===== config.mk =====
export PLATFORM = ihp-sg13g2
export DESIGN_NAME = config_readback_tx
export DESIGN_NICKNAME = d
export VERILOG_FILES = /design/src/rtl/config_readback_tx.sv
export SDC_FILE = /design/constraint.sdc
export NUM_CORES = 1
export LEC_CHECK = 0
export ABC_AREA = 1
export BUFFER_PORTS_ARGS = -buffer_cell sg13g2_buf_4
export CORE_MARGIN = 25
export CORE_UTILIZATION = 60
export DETAILED_ROUTE_END_ITERATION = 8
export MAX_ROUTING_LAYER = Metal4
export PLACE_DENSITY_LB_ADDON = 0.3
export RECOVER_POWER = 50
export SYNTH_ARGS = -nofsm -noshare
export SYNTH_HDL_FRONTEND = slang
export SYNTH_SLANG_ARGS = --single-unit

===== constraint.sdc =====
create_clock -name clk_i -period 1.9 [get_ports clk_i]
set_input_delay 0.19 -clock clk_i [delete_from_list [all_inputs] [get_ports clk_i]]
set_output_delay 0.19 -clock clk_i [all_outputs]
set_load 0.03 [all_outputs]

===== src/rtl/config_readback_tx.sv =====
// Word-to-byte transmitter for the USB CDC IN path.
// 32-bit readback/status words are buffered in a small word FIFO. Each word is
// sent as 4 bytes on an 8-bit valid/ready stream. A header byte goes out before
// the first word of every frame of FRAME_WORDS words so the host can resync.
//
// Ports:
//   clk_i         system clock
//   reset_i       asynchronous active-high reset
//   word_data_i   word to transmit
//   word_valid_i  word_data_i is valid
//   word_ready_o  FIFO can accept a word (not full)
//   in_data_o     byte to the CDC IN stream
//   in_valid_o    in_data_o is valid
//   in_ready_i    CDC accepts the byte
//   flush_i       close the current partial frame (only while idle and empty)
//   frame_done_o  one-cycle pulse when a frame ends (last byte accepted or flush)
//   busy_o        FIFO non-empty or byte machine not idle
module config_readback_tx #(
  parameter int unsigned FIFO_DEPTH  = 4,
  parameter int unsigned FRAME_WORDS = 16,
  parameter logic [7:0]  HEADER_BYTE = 8'hA5,
  parameter bit          MSB_FIRST   = 1'b1
) (
  input  logic        clk_i,
  input  logic        reset_i,
  input  logic [31:0] word_data_i,
  input  logic        word_valid_i,
  output logic        word_ready_o,
  output logic [7:0]  in_data_o,
  output logic        in_valid_o,
  input  logic        in_ready_i,
  input  logic        flush_i,
  output logic        frame_done_o,
  output logic        busy_o
);

  localparam int unsigned PtrW = (FIFO_DEPTH > 1) ? $clog2(FIFO_DEPTH) : 1;
  localparam int unsigned CntW = PtrW + 1;
  localparam logic [CntW-1:0] FullCnt  = CntW'(FIFO_DEPTH);
  localparam logic [CntW-1:0] OneCnt   = CntW'(1);
  localparam logic [7:0]      LastWord = 8'(FRAME_WORDS - 1);

  typedef enum logic [1:0] {StIdle, StHeader, StByte} state_e;

  state_e          state_q, state_d;
  logic [31:0]     mem_q [FIFO_DEPTH];
  logic [PtrW-1:0] wr_ptr_q, rd_ptr_q;
  logic [CntW-1:0] count_q;
  logic [1:0]      byte_idx_q, byte_idx_d;
  logic [7:0]      wif_q, wif_d;

  logic        fifo_empty, fifo_full;
  logic        push, pop, frame_wrap, flush_ok;
  logic [31:0] head_word;
  logic [1:0]  byte_sel;

  assign fifo_empty = (count_q == '0);
  assign fifo_full  = (count_q == FullCnt);
  assign push       = word_valid_i && !fifo_full;
  // Last byte of the head word leaves; the word is retired from the FIFO.
  assign pop        = (state_q == StByte) && in_ready_i && (byte_idx_q == 2'd3);
  assign frame_wrap = (wif_q == LastWord);
  assign flush_ok   = flush_i && (state_q == StIdle) && fifo_empty && (wif_q != '0);

  assign head_word = mem_q[rd_ptr_q];
  assign byte_sel  = MSB_FIRST ? (2'd3 - byte_idx_q) : byte_idx_q;

  // Word storage carries no reset; validity is tracked by count_q.
  always_ff @(posedge clk_i) begin
    if (push) begin
      mem_q[wr_ptr_q] <= word_data_i;
    end
  end

  always_ff @(posedge clk_i or posedge reset_i) begin
    if (reset_i) begin
      wr_ptr_q <= '0;
      rd_ptr_q <= '0;
      count_q  <= '0;
    end else begin
      if (push) wr_ptr_q <= wr_ptr_q + 1'b1;
      if (pop)  rd_ptr_q <= rd_ptr_q + 1'b1;
      if (push && !pop) begin
        count_q <= count_q + 1'b1;
      end else if (!push && pop) begin
        count_q <= count_q - 1'b1;
      end
    end
  end

  // FSM state register.
  always_ff @(posedge clk_i or posedge reset_i) begin
    if (reset_i) begin
      state_q    <= StIdle;
      byte_idx_q <= '0;
      wif_q      <= '0;
    end else begin
      state_q    <= state_d;
      byte_idx_q <= byte_idx_d;
      wif_q      <= wif_d;
    end
  end

  // FSM next state.
  always_comb begin
    state_d    = state_q;
    byte_idx_d = byte_idx_q;
    wif_d      = wif_q;
    unique case (state_q)
      StIdle: begin
        if (!fifo_empty) begin
          state_d    = (wif_q == '0) ? StHeader : StByte;
          byte_idx_d = '0;
        end else if (flush_ok) begin
          wif_d = '0;
        end
      end
      StHeader: begin
        if (in_ready_i) begin
          state_d    = StByte;
          byte_idx_d = '0;
        end
      end
      StByte: begin
        if (in_ready_i) begin
          if (byte_idx_q != 2'd3) begin
            byte_idx_d = byte_idx_q + 2'd1;
          end else begin
            byte_idx_d = '0;
            wif_d      = frame_wrap ? 8'd0 : wif_q + 8'd1;
            // Decide on the pre-pop count so back-to-back words have no bubble.
            if (count_q > OneCnt) begin
              state_d = frame_wrap ? StHeader : StByte;
            end else begin
              state_d = StIdle;
            end
          end
        end
      end
      default: state_d = StIdle;
    endcase
  end

  // FSM outputs: valid/data decode from registered state only.
  always_comb begin
    in_valid_o = 1'b0;
    in_data_o  = 8'h00;
    unique case (state_q)
      StHeader: begin
        in_valid_o = 1'b1;
        in_data_o  = HEADER_BYTE;
      end
      StByte: begin
        in_valid_o = 1'b1;
        in_data_o  = head_word[{byte_sel, 3'b000} +: 8];
      end
      default: begin
        in_valid_o = 1'b0;
        in_data_o  = 8'h00;
      end
    endcase
  end

  assign word_ready_o = !fifo_full;
  assign frame_done_o = (pop && frame_wrap) || flush_ok;
  assign busy_o       = !fifo_empty || (state_q != StIdle);

endmodule

==> out/qor.csv, run 1 <==
metric,value,unit
die width,199,µm
synth unique cells,26,
register area,7200,µm²
hold path cells,3,
FMAX,0.563,GHz
largest net degree at the start of global routing,17,
synth warn,1,
post-synthesis sequential area ratio,0.543,
H-Tree Depth,5,
R2R depth,8,
Top Ports,49,
Hold Worst Slack,0.0442,ns
hold crit path type,in -> reg,
Final Cell Area,16700,µm²
Sw Share,0.291,
min-delay src,word_data_i[8],
final critical-path setup slack,0.125,ns
"Setup violations, final",0,
fin crit period,1.78,ns
Mapped Avg Cell Area,15.0,µm²
FILL cells,910,
Worst-path clk slew,0.02,ns
hold endpoint,mem_q[2][8]$_DFFE_PP_,
Gate Count Post-Synth,882,
Antenna Nets Post-Route,0,
max-fanout violation count,1,
Yosys reg bits,147,
Slew Limit Fails,0,
net switching power,4.14,mW
Pleak,406,nW
nets,1182,
RSZ-0062 raised after global routing,no,
Worst Path Max Fanout,8,
Crit. End Element,output port,
Vias,6540,
CTS tree,done,
worst r2r src,count_q[0]$_DFFE_PP0P_,
drt wl/cell,22.8,µm
maximum root-to-sink buffer count,3,
MaxCap Viol Count,0,
CP startpoint kind,flip-flop,
initial core utilization,0.624,
vias in the first global route,6492,
DRC,0,
area occupied by multi-input gates,4980,µm²
Iteration-0 DRC Markers,419,
Rows,38,
Die Height,199,µm
PwrDens,856,nW/µm²
slew of the pin with the lowest slew margin,0.418,ns
critical path class,reg -> out,
iteration count of the initial detailed-routing pass,5,
vias per std cell,5.66,
number of antenna diodes,0,
die area,39400,µm²
crit share post-route,0.934,
Worst R2R End,mem_q[3][1]$_DFFE_PP_,
Total GRT Usage,0.125,
clock network power share,0.254,
combinational share of power,0.277,
grt total ovfl,0,
port bufs,48,
Reg2Reg Setup Slack,0.28,ns
area added between synthesis and finish,25.7,%
violated checks,fanout limit,
CTS buffer count,49,
run status,"finished, violations left",
Setup TNS,0,ns
Post-DP HPWL,19300,µm
routed wire length,26300,µm
Clock Sinks,147,
WP data required,1.71,ns
Mapped Area,13300,µm²
CTS Root Cell,buf_8,
Placed Area,15000,µm²
initial antenna violation count,0,
sequential group share of total power,0.469,
final hold violation count,0,
peak supply drop,14.2,mV
Core Footprint,21200,µm²
Cell Int Power,10.1,mW
Clock Latency Late Sink,0.38,ns
pre-CTS setup slack,0.266,ns
clock skew,0.0305,ns
Tap Count,0,
routability cong.,0.599,
max_slew headroom,0.833,
CP arrival,1.59,ns
share of layout cells above drive strength 1,0.109,
first-pass GRT wire length,41300,µm
==> cell type report <==
class	instances	share of cell area
tie	128	0.0558
multi-input combinational	592	0.299
clock buffer	49	0.0903
sequential	147	0.433
inverter	89	0.0303
clock inverter	13	0.00425
timing repair buffer	138	0.0880
==> cell families (layout without fill, tap and decap cells) <==
family / count (synthesis) / count (layout) / synth area share
XOR/XNOR: 8 / 8 / 0.00876
AND/OR/NAND/NOR: 334 / 334 / 0.197
buffers and inverters: 142 / 289 / 0.0789
other: 1 / 128 / 0.000548
flip-flops: 147 / 147 / 0.543
AO/OA/AOI/OAI: 250 / 250 / 0.172
==> worst max path at each step <==
stage / start / end / cells after the start
2_1_floorplan: state_q[1]$_DFFE_PP0P_ / wif_q[1]$_DFFE_PP0P_ / 8
3_3_place_gp: rd_ptr_q[0]$_DFFE_PP0P_ / in_data_o[5] / 10
3_5_place_dp: rd_ptr_q[0]$_DFFE_PP0P_ / in_data_o[4] / 10
4_1_cts: rd_ptr_q[0]$_DFFE_PP0P_ / in_data_o[6] / 9
5_1_grt: rd_ptr_q[0]$_DFFE_PP0P_ / in_data_o[0] / 11
6_report: rd_ptr_q[1]$_DFFE_PP0P_ / in_data_o[7] / 10
==> flip-flops by register name (all words and copies together) (netlist names) <==
signal	cells
mem_q	128
wif_q	8
count_q	3
byte_idx_q	2
rd_ptr_q	2
state_q	2
wr_ptr_q	2
==> critical path, cell delays in order (launching register included) <==
cell and delay [ns]:
dfrbpq_2 0.22, inv_2 0.08, buf_2 0.15, buf_1 0.16, a21oi_1 0.06, o21ai_1 0.05, nand3_1 0.09, nand2_1 0.07
nor2_1 0.04, a21oi_1 0.13, buf_4 0.16
==> cell usage after synthesis <==
cell      number  share of area
buf_1         14         0.0077
inv_8          1         0.0014
nand2_1      208           0.11
a21oi_1       41          0.028
tiehi          1        0.00055
nor2_2         4         0.0033
buf_2         27          0.018
nand3b_1       1        0.00096
xnor2_1        8         0.0088
inv_1         85          0.035
inv_4          1        0.00082
nor2_1        42          0.023
nor2b_2        1        0.00096
nor2b_1        3         0.0021
a21oi_2        1         0.0011
nand2b_1      27          0.018
dfrbpq_1     147           0.54
nor3_1         6         0.0041
buf_4         10          0.011
nand4_1        2         0.0016
nand2_2        3         0.0025
buf_8          2         0.0036
nand3_1       36          0.025
o21ai_1      208           0.14
inv_2          2         0.0011
nor3_2         1         0.0012
==> per-stage QoR <==
stage,power [mW],instances,util
2_1_floorplan,9.21,1009,-
3_3_place_gp,10.3,1087,0.705
3_5_place_dp,10.5,1087,0.705
4_1_cts,14.2,1149,0.779
5_1_grt,15.0,1156,0.784
6_report,14.3,1156,0.784
==> power groups by stage <==
stage	Sequential, mW	Clock [mW]	Combinational (mW)
global placement	6.65	0	3.63
finish	6.69	3.62	3.95
detailed placement	6.70	0	3.75
CTS	6.68	3.63	3.85
floorplan	6.46	0	2.75
global route	6.79	3.80	4.38
==> repair_timing <==
| action | in CTS | in global routing |
|---|---|---|
| endpoints found under the setup margin | 6 | 9 |
| endpoints found under the hold margin | 0 | 7 |
| setup buffers | 0 | 3 |
| pin swaps | 0 | 3 |
| gates resized for setup | 6 | 20 |
| hold buffers | 0 | 4 |
==> cell usage in the layout (no fill, tap or decap), types with 4 or more instances in the layout <==
cell type and count:
nor2b_1 4, o21ai_1 208, nor3_1 7, nor2_2 4, a21oi_1 42, buf_1 67, buf_2 14, inv_1 99
xnor2_1 8, buf_16 16, nand2_1 209, dfrbpq_1 145, dlygate4sd3_1 4, nor2_1 42, buf_8 35, tiehi 128
nand3_1 36, buf_4 50, nand2b_1 27
==> routing by layer <==
layer,vias to the layer above,track usage,wire length [µm]
Metal1,3389,-,-
Metal2,2923,0.235,14100
Metal3,228,0.134,10900
Metal4,0,0.00338,1290
Metal5,-,-,0
Note: power is estimated with default switching activity, not from simulation.
==> run 2: changes to the inputs <==
Settings changed: ABC_AREA 1 to unset, CORE_UTILIZATION 60 to 61.
==> run 2 against run 1 <==
Compared with the run above:
- sequential power grew 3.0%
- power up 3.3%
- core utilization is 1.9 points lower
- critical path type unchanged
- register-to-register slack lost 0.10 ns
- maximum frequency shrank 1.1%
- worst hold slack lost 0.018 ns
- the run still ends with fanout limit unresolved
- sequential cell count unchanged
- clock-buffer cell count is the same
- clock power hardly changed
- combinational power increased by 7.1%
- critical path depth shrank 3
- non-clock buffer count fell by 33
==> out/qor.csv, run 2 <==
metric,value,unit,change
Metal4 routed wirelength,1030,µm,was 1290 µm
leading registers by flop count,"mem_q (128), wif_q (8), count_q (3)",,unchanged
top post-synthesis cells by count,"147 x dfrbpq_1, 134 x mux2_1, 26 x mux4_1",,"was 208 x nand2_1, 208 x o21ai_1, 147 x dfrbpq_1"
initial antenna violation count,0,,unchanged
min-delay src,word_data_i[27],,was word_data_i[8]
hold endpoint,mem_q[2][27]$_DFFE_PP_,,was mem_q[2][8]$_DFFE_PP_
critical path class,reg -> out,,unchanged
"count leader, synth",dfrbpq_1,,
vias per std cell,6.15,,was 5.66
Metal3 usage,0.118,,was 0.134
Metal4 GRT Util,0.00605,,was 0.00338
clock skew,0.00485,ns,was 0.0305 ns
Post-DP HPWL,16400,µm,was 19300 µm
FILL cells,785,,was 910
Reg2Reg Setup Slack,0.18,ns,was 0.28 ns
"Setup violations, final",0,,unchanged
die area,38500,µm²,was 39400 µm²
DRC,0,,unchanged
Synth area leader,dfrbpq_1,,unchanged
initial core utilization,0.624,,about the same
Tap Count,0,,unchanged
Iteration-0 DRC Markers,288,,was 419
WP data required,1.71,ns,about the same
vias in the first global route,5183,,was 6492
largest net degree at the start of global routing,17,,unchanged
register area,7200,µm²,about the same
fin crit period,1.80,ns,was 1.78 ns
Metal2 Usage GRT,0.223,,was 0.235
max FFs per register,128,,unchanged
CTS Root Cell,buf_8,,unchanged
Mapped Avg Cell Area,24.9,µm²,was 15.0 µm²
grt total ovfl,0,,unchanged
H-Tree Depth,5,,unchanged
Worst R2R End,mem_q[1][28]$_DFFE_PP_,,was mem_q[3][1]$_DFFE_PP_
CTS tree,done,,unchanged
routed wire length,23900,µm,was 26300 µm
max_slew headroom,0.835,,was 0.833
post-synthesis sequential area ratio,0.553,,was 0.543
R2R depth,6,,was 8
Metal3 routed WL,9460,µm,was 10900 µm
area added between synthesis and finish,22.7,%,was 25.7%
PwrDens,922,nW/µm²,was 856 nW/µm²
Clock Sinks,147,,unchanged
number of antenna diodes,0,,unchanged
iteration count of the initial detailed-routing pass,4,,was 5
Crit. End Element,output port,,unchanged
Gate Count Post-Synth,523,,was 882
clock network power share,0.245,,was 0.254
drt wl/cell,30.8,µm,was 22.8 µm
die width,196,µm,was 199 µm
maximum root-to-sink buffer count,3,,unchanged
"commonest non-fill, non-tap cell in the layout",dfrbpq_1,,was nand2_1
run status,"finished, violations left",,unchanged
final hold violation count,0,,unchanged
port bufs,48,,unchanged
Pleak,446,nW,was 406 nW
Cell Int Power,11.2,mW,was 10.1 mW
Antenna Nets Post-Route,0,,unchanged
max-fanout violation count,1,,unchanged
combinational share of power,0.287,,was 0.277
net switching power,3.55,mW,was 4.14 mW
dominant cells by area after synthesis,"dfrbpq_1 55%, mux2_1 19%, mux4_1 7.6%",,"was dfrbpq_1 54%, o21ai_1 14%, nand2_1 11%"
sequential group share of total power,0.468,,was 0.469
peak supply drop,9.50,mV,was 14.2 mV
routability cong.,0.597,,was 0.599
synth unique cells,36,,was 26
Setup TNS,0,ns,unchanged
synth warn,1,,unchanged
most frequent cells in the layout,"146 x dfrbpq_1, 134 x mux2_1, 128 x tiehi",,"was 209 x nand2_1, 208 x o21ai_1, 145 x dfrbpq_1"
Clock Latency Late Sink,0.37,ns,was 0.38 ns
hold crit path type,in -> reg,,unchanged
Yosys reg bits,147,,unchanged
worst r2r src,count_q[0]$_DFFE_PP0P_,,unchanged
Top Usage Layer GRT,Metal2,,unchanged
Die Height,196,µm,was 199 µm
Rows,38,,unchanged
Sw Share,0.241,,was 0.291
top-area cell type share of the netlist area,0.553,,was 0.543
Worst Path Max Fanout,8,,unchanged
Worst-path clk slew,0.03,ns,was 0.02 ns
CP startpoint kind,flip-flop,,unchanged
slew of the pin with the lowest slew margin,0.413,ns,was 0.418 ns
Slew Limit Fails,0,,unchanged
hold path cells,2,,was 3
Final Cell Area,16000,µm²,was 16700 µm²
Placed Area,14300,µm²,was 15000 µm²
Total GRT Usage,0.116,,was 0.125
MaxCap Viol Count,0,,unchanged
share of layout cells above drive strength 1,0.160,,was 0.109
Hold Worst Slack,0.0261,ns,was 0.0442 ns
Tot Pwr,14.7,mW,was 14.3 mW
area occupied by multi-input gates,5040,µm²,was 4980 µm²
Core Footprint,20900,µm²,was 21200 µm²
Metal2 WL,13400,µm,was 14100 µm
Vias,4769,,was 6540
Top Ports,49,,unchanged
RSZ-0062 raised after global routing,yes,,was no
ys flop type,dfrbpq_1,,unchanged
Mapped Area,13000,µm²,was 13300 µm²
CP arrival,1.61,ns,was 1.59 ns
CTS buffer count,49,,unchanged
crit share post-route,0.945,,was 0.934
FMAX,0.557,GHz,was 0.563 GHz
violated checks,fanout limit,,unchanged
first-pass GRT wire length,37100,µm,was 41300 µm
Top reg by flops,mem_q,,unchanged
nets,802,,was 1182
-- run 2: cell count changes in the layout (fill, tap and decap cells not counted), moves of 22 or more --
cell     change
nand3_1     -22
nor2_1      -26
mux2_1     +134
buf_1       -30
mux4_1      +26
nand2_1    -191
o21ai_1    -187
inv_1       -77
a21oi_1     -26
-- run 2: cells by family (layout without fill, tap and decap cells) --
logic type             Yosys count  in the layout  share of synthesized area
flip-flops                     147            147                      0.553
multiplexers                   162            162                      0.266
AND/OR/NAND/NOR                106            106                     0.0751
AO/OA/AOI/OAI                   45             45                     0.0337
XOR/XNOR                        12             12                     0.0134
other                            1            128                   0.000557
buffers and inverters           50            176                     0.0586
-- run 2: metrics by stage --
stage / utilization / instances / setup slack [ns]
final: 0.765 / 776 / 0.104
after global routing: 0.765 / 776 / -0.000708
after CTS: 0.763 / 773 / 0.0279
after detailed placement: 0.687 / 710 / 0.390
after global placement: 0.687 / 710 / 0.428
after floorplan: - / 650 / 0.664
-- run 2: layout make-up --
cell class              count  share of cell area
clock buffers              49              0.0941
clock inverters            13             0.00443
inverters                   9             0.00307
multi-input cells         325               0.316
flip-flops and latches    147               0.451
tie cells                 128              0.0581
repair buffers            105              0.0740
-- run 2: worst max path at each step --
stage	from	to	slack, ns	depth (start not counted)
global route	rd_ptr_q[0]$_DFFE_PP0P_	in_data_o[4]	-0.0007	7
finish	rd_ptr_q[1]$_DFFE_PP0P_	in_data_o[2]	0.10	7
floorplan	rd_ptr_q[0]$_DFFE_PP0P_	in_data_o[5]	0.66	6
detailed placement	count_q[0]$_DFFE_PP0P_	mem_q[0][31]$_DFFE_PP_	0.39	6
CTS	rd_ptr_q[0]$_DFFE_PP0P_	in_data_o[0]	0.03	7
global placement	rd_ptr_q[0]$_DFFE_PP0P_	in_data_o[4]	0.43	7
-- run 2: power groups by stage --
stage | Clock (mW) | Sequential (mW) | Combinational, mW
floorplan | 0 | 6.61 | 3.44
CTS | 3.63 | 6.89 | 4.22
finish | 3.61 | 6.89 | 4.23
global route | 3.78 | 7.02 | 4.54
detailed placement | 0 | 6.90 | 4.12
global placement | 0 | 6.83 | 4.03
-- run 2: worst max-delay path, cell delays in order, from the launching register on --
cell and delay (ns):
dfrbpq_1 0.27, buf_2 0.21, buf_1 0.14, mux4_1 0.15
mux2_1 0.14, nand2b_1 0.05, nand3_1 0.14, buf_4 0.14
-- run 2: timing repair --
action                                 4_1_cts  5_1_grt
hold buffers                                 1        1
setup buffers                                0        2
endpoints found under the hold margin        1        2
gates cloned                                 0        0
setup endpoints to repair                    2        8
gates resized for setup                      2        7
-- run 2: metal layers --
layer   share of wire  vias up
Metal1              -     2407
Metal2           0.56     2216
Metal3           0.40      146
Metal4          0.043        0
Metal5              0        -
==> run 3: changes to the inputs <==
Settings changed: RECOVER_POWER 50 to unset.
==> run 3 against run 2 <==
Compared with the run above:
- the run still ends with fanout limit unresolved
- worst setup slack gained 0.013 ns
- die area is the same
- global-route usage is the same
- power is essentially flat
- sequential cell count is the same
- register-to-register slack gained 0.15 ns
- worst hold slack is essentially flat
- non-clock buffer count is the same
- critical endpoint is now in_data_o[0]
- highest routed layer unchanged
==> out/qor.csv, run 3 (same netlist as run 2, synthesis figures left out) <==
metric,value,unit,change
run status,"finished, violations left",,unchanged
violated checks,fanout limit,,unchanged
Clock Latency Late Sink,0.37,ns,about the same
maximum root-to-sink buffer count,3,,unchanged
PwrDens,921,nW/µm²,was 922 nW/µm²
Slew Limit Fails,0,,unchanged
Iteration-0 DRC Markers,292,,was 288
critical path class,reg -> out,,unchanged
grt total ovfl,0,,unchanged
first-pass GRT wire length,37100,µm,unchanged
hold path cells,2,,unchanged
drt wl/cell,30.8,µm,about the same
slew of the pin with the lowest slew margin,0.394,ns,was 0.413 ns
Reg2Reg Setup Slack,0.33,ns,was 0.18 ns
DRC,0,,unchanged
largest net degree at the start of global routing,17,,unchanged
Post-DP HPWL,16400,µm,unchanged
Core Footprint,20900,µm²,unchanged
port bufs,48,,unchanged
min-delay src,word_data_i[27],,unchanged
area added between synthesis and finish,22.8,%,was 22.7%
CTS buffer count,49,,unchanged
number of antenna diodes,0,,unchanged
CP arrival,1.59,ns,was 1.61 ns
FMAX,0.561,GHz,was 0.557 GHz
Antenna Nets Post-Route,0,,unchanged
max-fanout violation count,1,,unchanged
Vias,4767,,was 4769
dpl cells,710,,unchanged
Worst Path Max Fanout,7,,was 8
vias in the first global route,5183,,unchanged
CP startpoint kind,flip-flop,,unchanged
"Setup violations, final",0,,unchanged
CTS tree,done,,unchanged
WP data required,1.71,ns,about the same
share of layout cells above drive strength 1,0.165,,was 0.160
iteration count of the initial detailed-routing pass,4,,unchanged
worst path cell trace,"buf_4, buf_2, mux4_1, mux2_1, nand2b_1, nand3_1, buf_4",,"was buf_2, buf_1, mux4_1, mux2_1, nand2b_1, nand3_1, buf_4"
Top Ports,49,,unchanged
Setup TNS,0,ns,unchanged
hold crit path type,in -> reg,,unchanged
CTS Root Cell,buf_8,,unchanged
final std cells w/o fill,776,,unchanged
Total GRT Usage,0.116,,unchanged
crit share post-route,0.938,,was 0.945
most frequent cells in the layout,"146 x dfrbpq_1, 134 x mux2_1, 128 x tiehi",,unchanged
vias per std cell,6.14,,was 6.15
die area,38500,µm²,unchanged
Pleak,447,nW,was 446 nW
routability cong.,0.597,,unchanged
Hold Worst Slack,0.0259,ns,was 0.0261 ns
Rows,38,,unchanged
Final Cell Area,16000,µm²,about the same
Worst-path clk slew,0.03,ns,about the same
die width,196,µm,unchanged
Top reg by flops,mem_q,,unchanged
leading registers by flop count,"mem_q (128), wif_q (8), count_q (3)",,unchanged
critical path's slowest cell,mux4_1,,was dfrbpq_1
H-Tree Depth,5,,unchanged
Most Frequent Cell on Critical Path,buf_4,,
max FFs per register,128,,unchanged
initial core utilization,0.624,,unchanged
R2R depth,7,,was 6
Placed Area,14300,µm²,unchanged
max_slew headroom,0.843,,was 0.835
final hold violation count,0,,unchanged
Crit. End Element,output port,,unchanged
fin crit period,1.78,ns,was 1.80 ns
final critical-path setup slack,0.118,ns,was 0.104 ns
worst r2r src,state_q[1]$_DFFE_PP0P_,,was count_q[0]$_DFFE_PP0P_
RSZ-0062 raised after global routing,yes,,unchanged
"commonest non-fill, non-tap cell in the layout",dfrbpq_1,,unchanged
routed wire length,23900,µm,about the same
MaxCap Viol Count,0,,unchanged
FILL cells,781,,was 785
Die Height,196,µm,unchanged
Worst R2R End,count_q[2]$_DFFE_PP0P_,,was mem_q[1][28]$_DFFE_PP_
Tap Count,0,,unchanged
clock skew,0.00483,ns,was 0.00485 ns
CP max stage delay,0.25,ns,was 0.27 ns
Clock Sinks,147,,unchanged
peak supply drop,9.51,mV,was 9.50 mV
initial antenna violation count,0,,unchanged
nets,802,,unchanged
hold endpoint,mem_q[2][27]$_DFFE_PP_,,unchanged
pre-CTS setup slack,0.390,ns,unchanged
run 3: cell count changes in the layout (fill, tap and decap cells not counted), sizes merged:
| cell | change |
|---|---|
| dlygate4sd2 | -1 |
| buf | +1 |
run 3: critical path: cells and delay by family (launching register included):
family	cells	cell delay (ns)
simple gates	2	0.15
buf+inv	3	0.49
flops	1	0.22
mux	2	0.37
run 3: cell type report:
| cell class | instances | area (µm²) | area share |
|---|---|---|---|
| clock buffers | 49 | 1500 | 0.0940 |
| clock inverters | 13 | 70.8 | 0.00442 |
| inverters | 9 | 49.0 | 0.00306 |
| multi-input cells | 325 | 5060 | 0.316 |
| flip-flops and latches | 147 | 7200 | 0.450 |
| tie cells | 128 | 929 | 0.0581 |
| repair buffers | 105 | 1180 | 0.0740 |
run 3: metal layers:
layer,vias up,wire [µm],global-route usage
Metal5,-,0,-
Metal4,0,1080,0.00605
Metal3,151,9420,0.118
Metal2,2211,13400,0.223
Metal1,2405,-,-
run 3: what timing repair did:
item / CTS / global route
gates resized for setup: 2 / 7
hold buffers: 1 / 1
setup buffers: 0 / 2
endpoints found under the setup margin: 2 / 8
endpoints found under the hold margin: 1 / 2
run 3: worst max-delay path by stage:
stage	from	end	slack, ns	cells after the start
after floorplan	rd_ptr_q[0]$_DFFE_PP0P_	in_data_o[5]	0.66	6
after global placement	rd_ptr_q[0]$_DFFE_PP0P_	in_data_o[4]	0.43	7
after detailed placement	count_q[0]$_DFFE_PP0P_	mem_q[0][31]$_DFFE_PP_	0.39	6
after CTS	rd_ptr_q[0]$_DFFE_PP0P_	in_data_o[0]	0.03	7
after global routing	rd_ptr_q[0]$_DFFE_PP0P_	in_data_o[4]	-0.0007	7
final	rd_ptr_q[0]$_DFFE_PP0P_	in_data_o[0]	0.12	7
run 3: report_power, final:
group	switching, mW	internal, mW
Sequential	0.637	6.26
Combinational	1.81	2.42
Clock	1.10	2.51
Total	3.55	11.2
run 3: stage by stage:
| step | total power [mW] | utilization |
|---|---|---|
| finish | 14.7 | 0.766 |
| global route | 15.3 | 0.766 |
| CTS | 14.7 | 0.763 |
| detailed placement | 11.0 | 0.687 |
| global placement | 10.9 | 0.687 |
| floorplan | 10.0 | - |
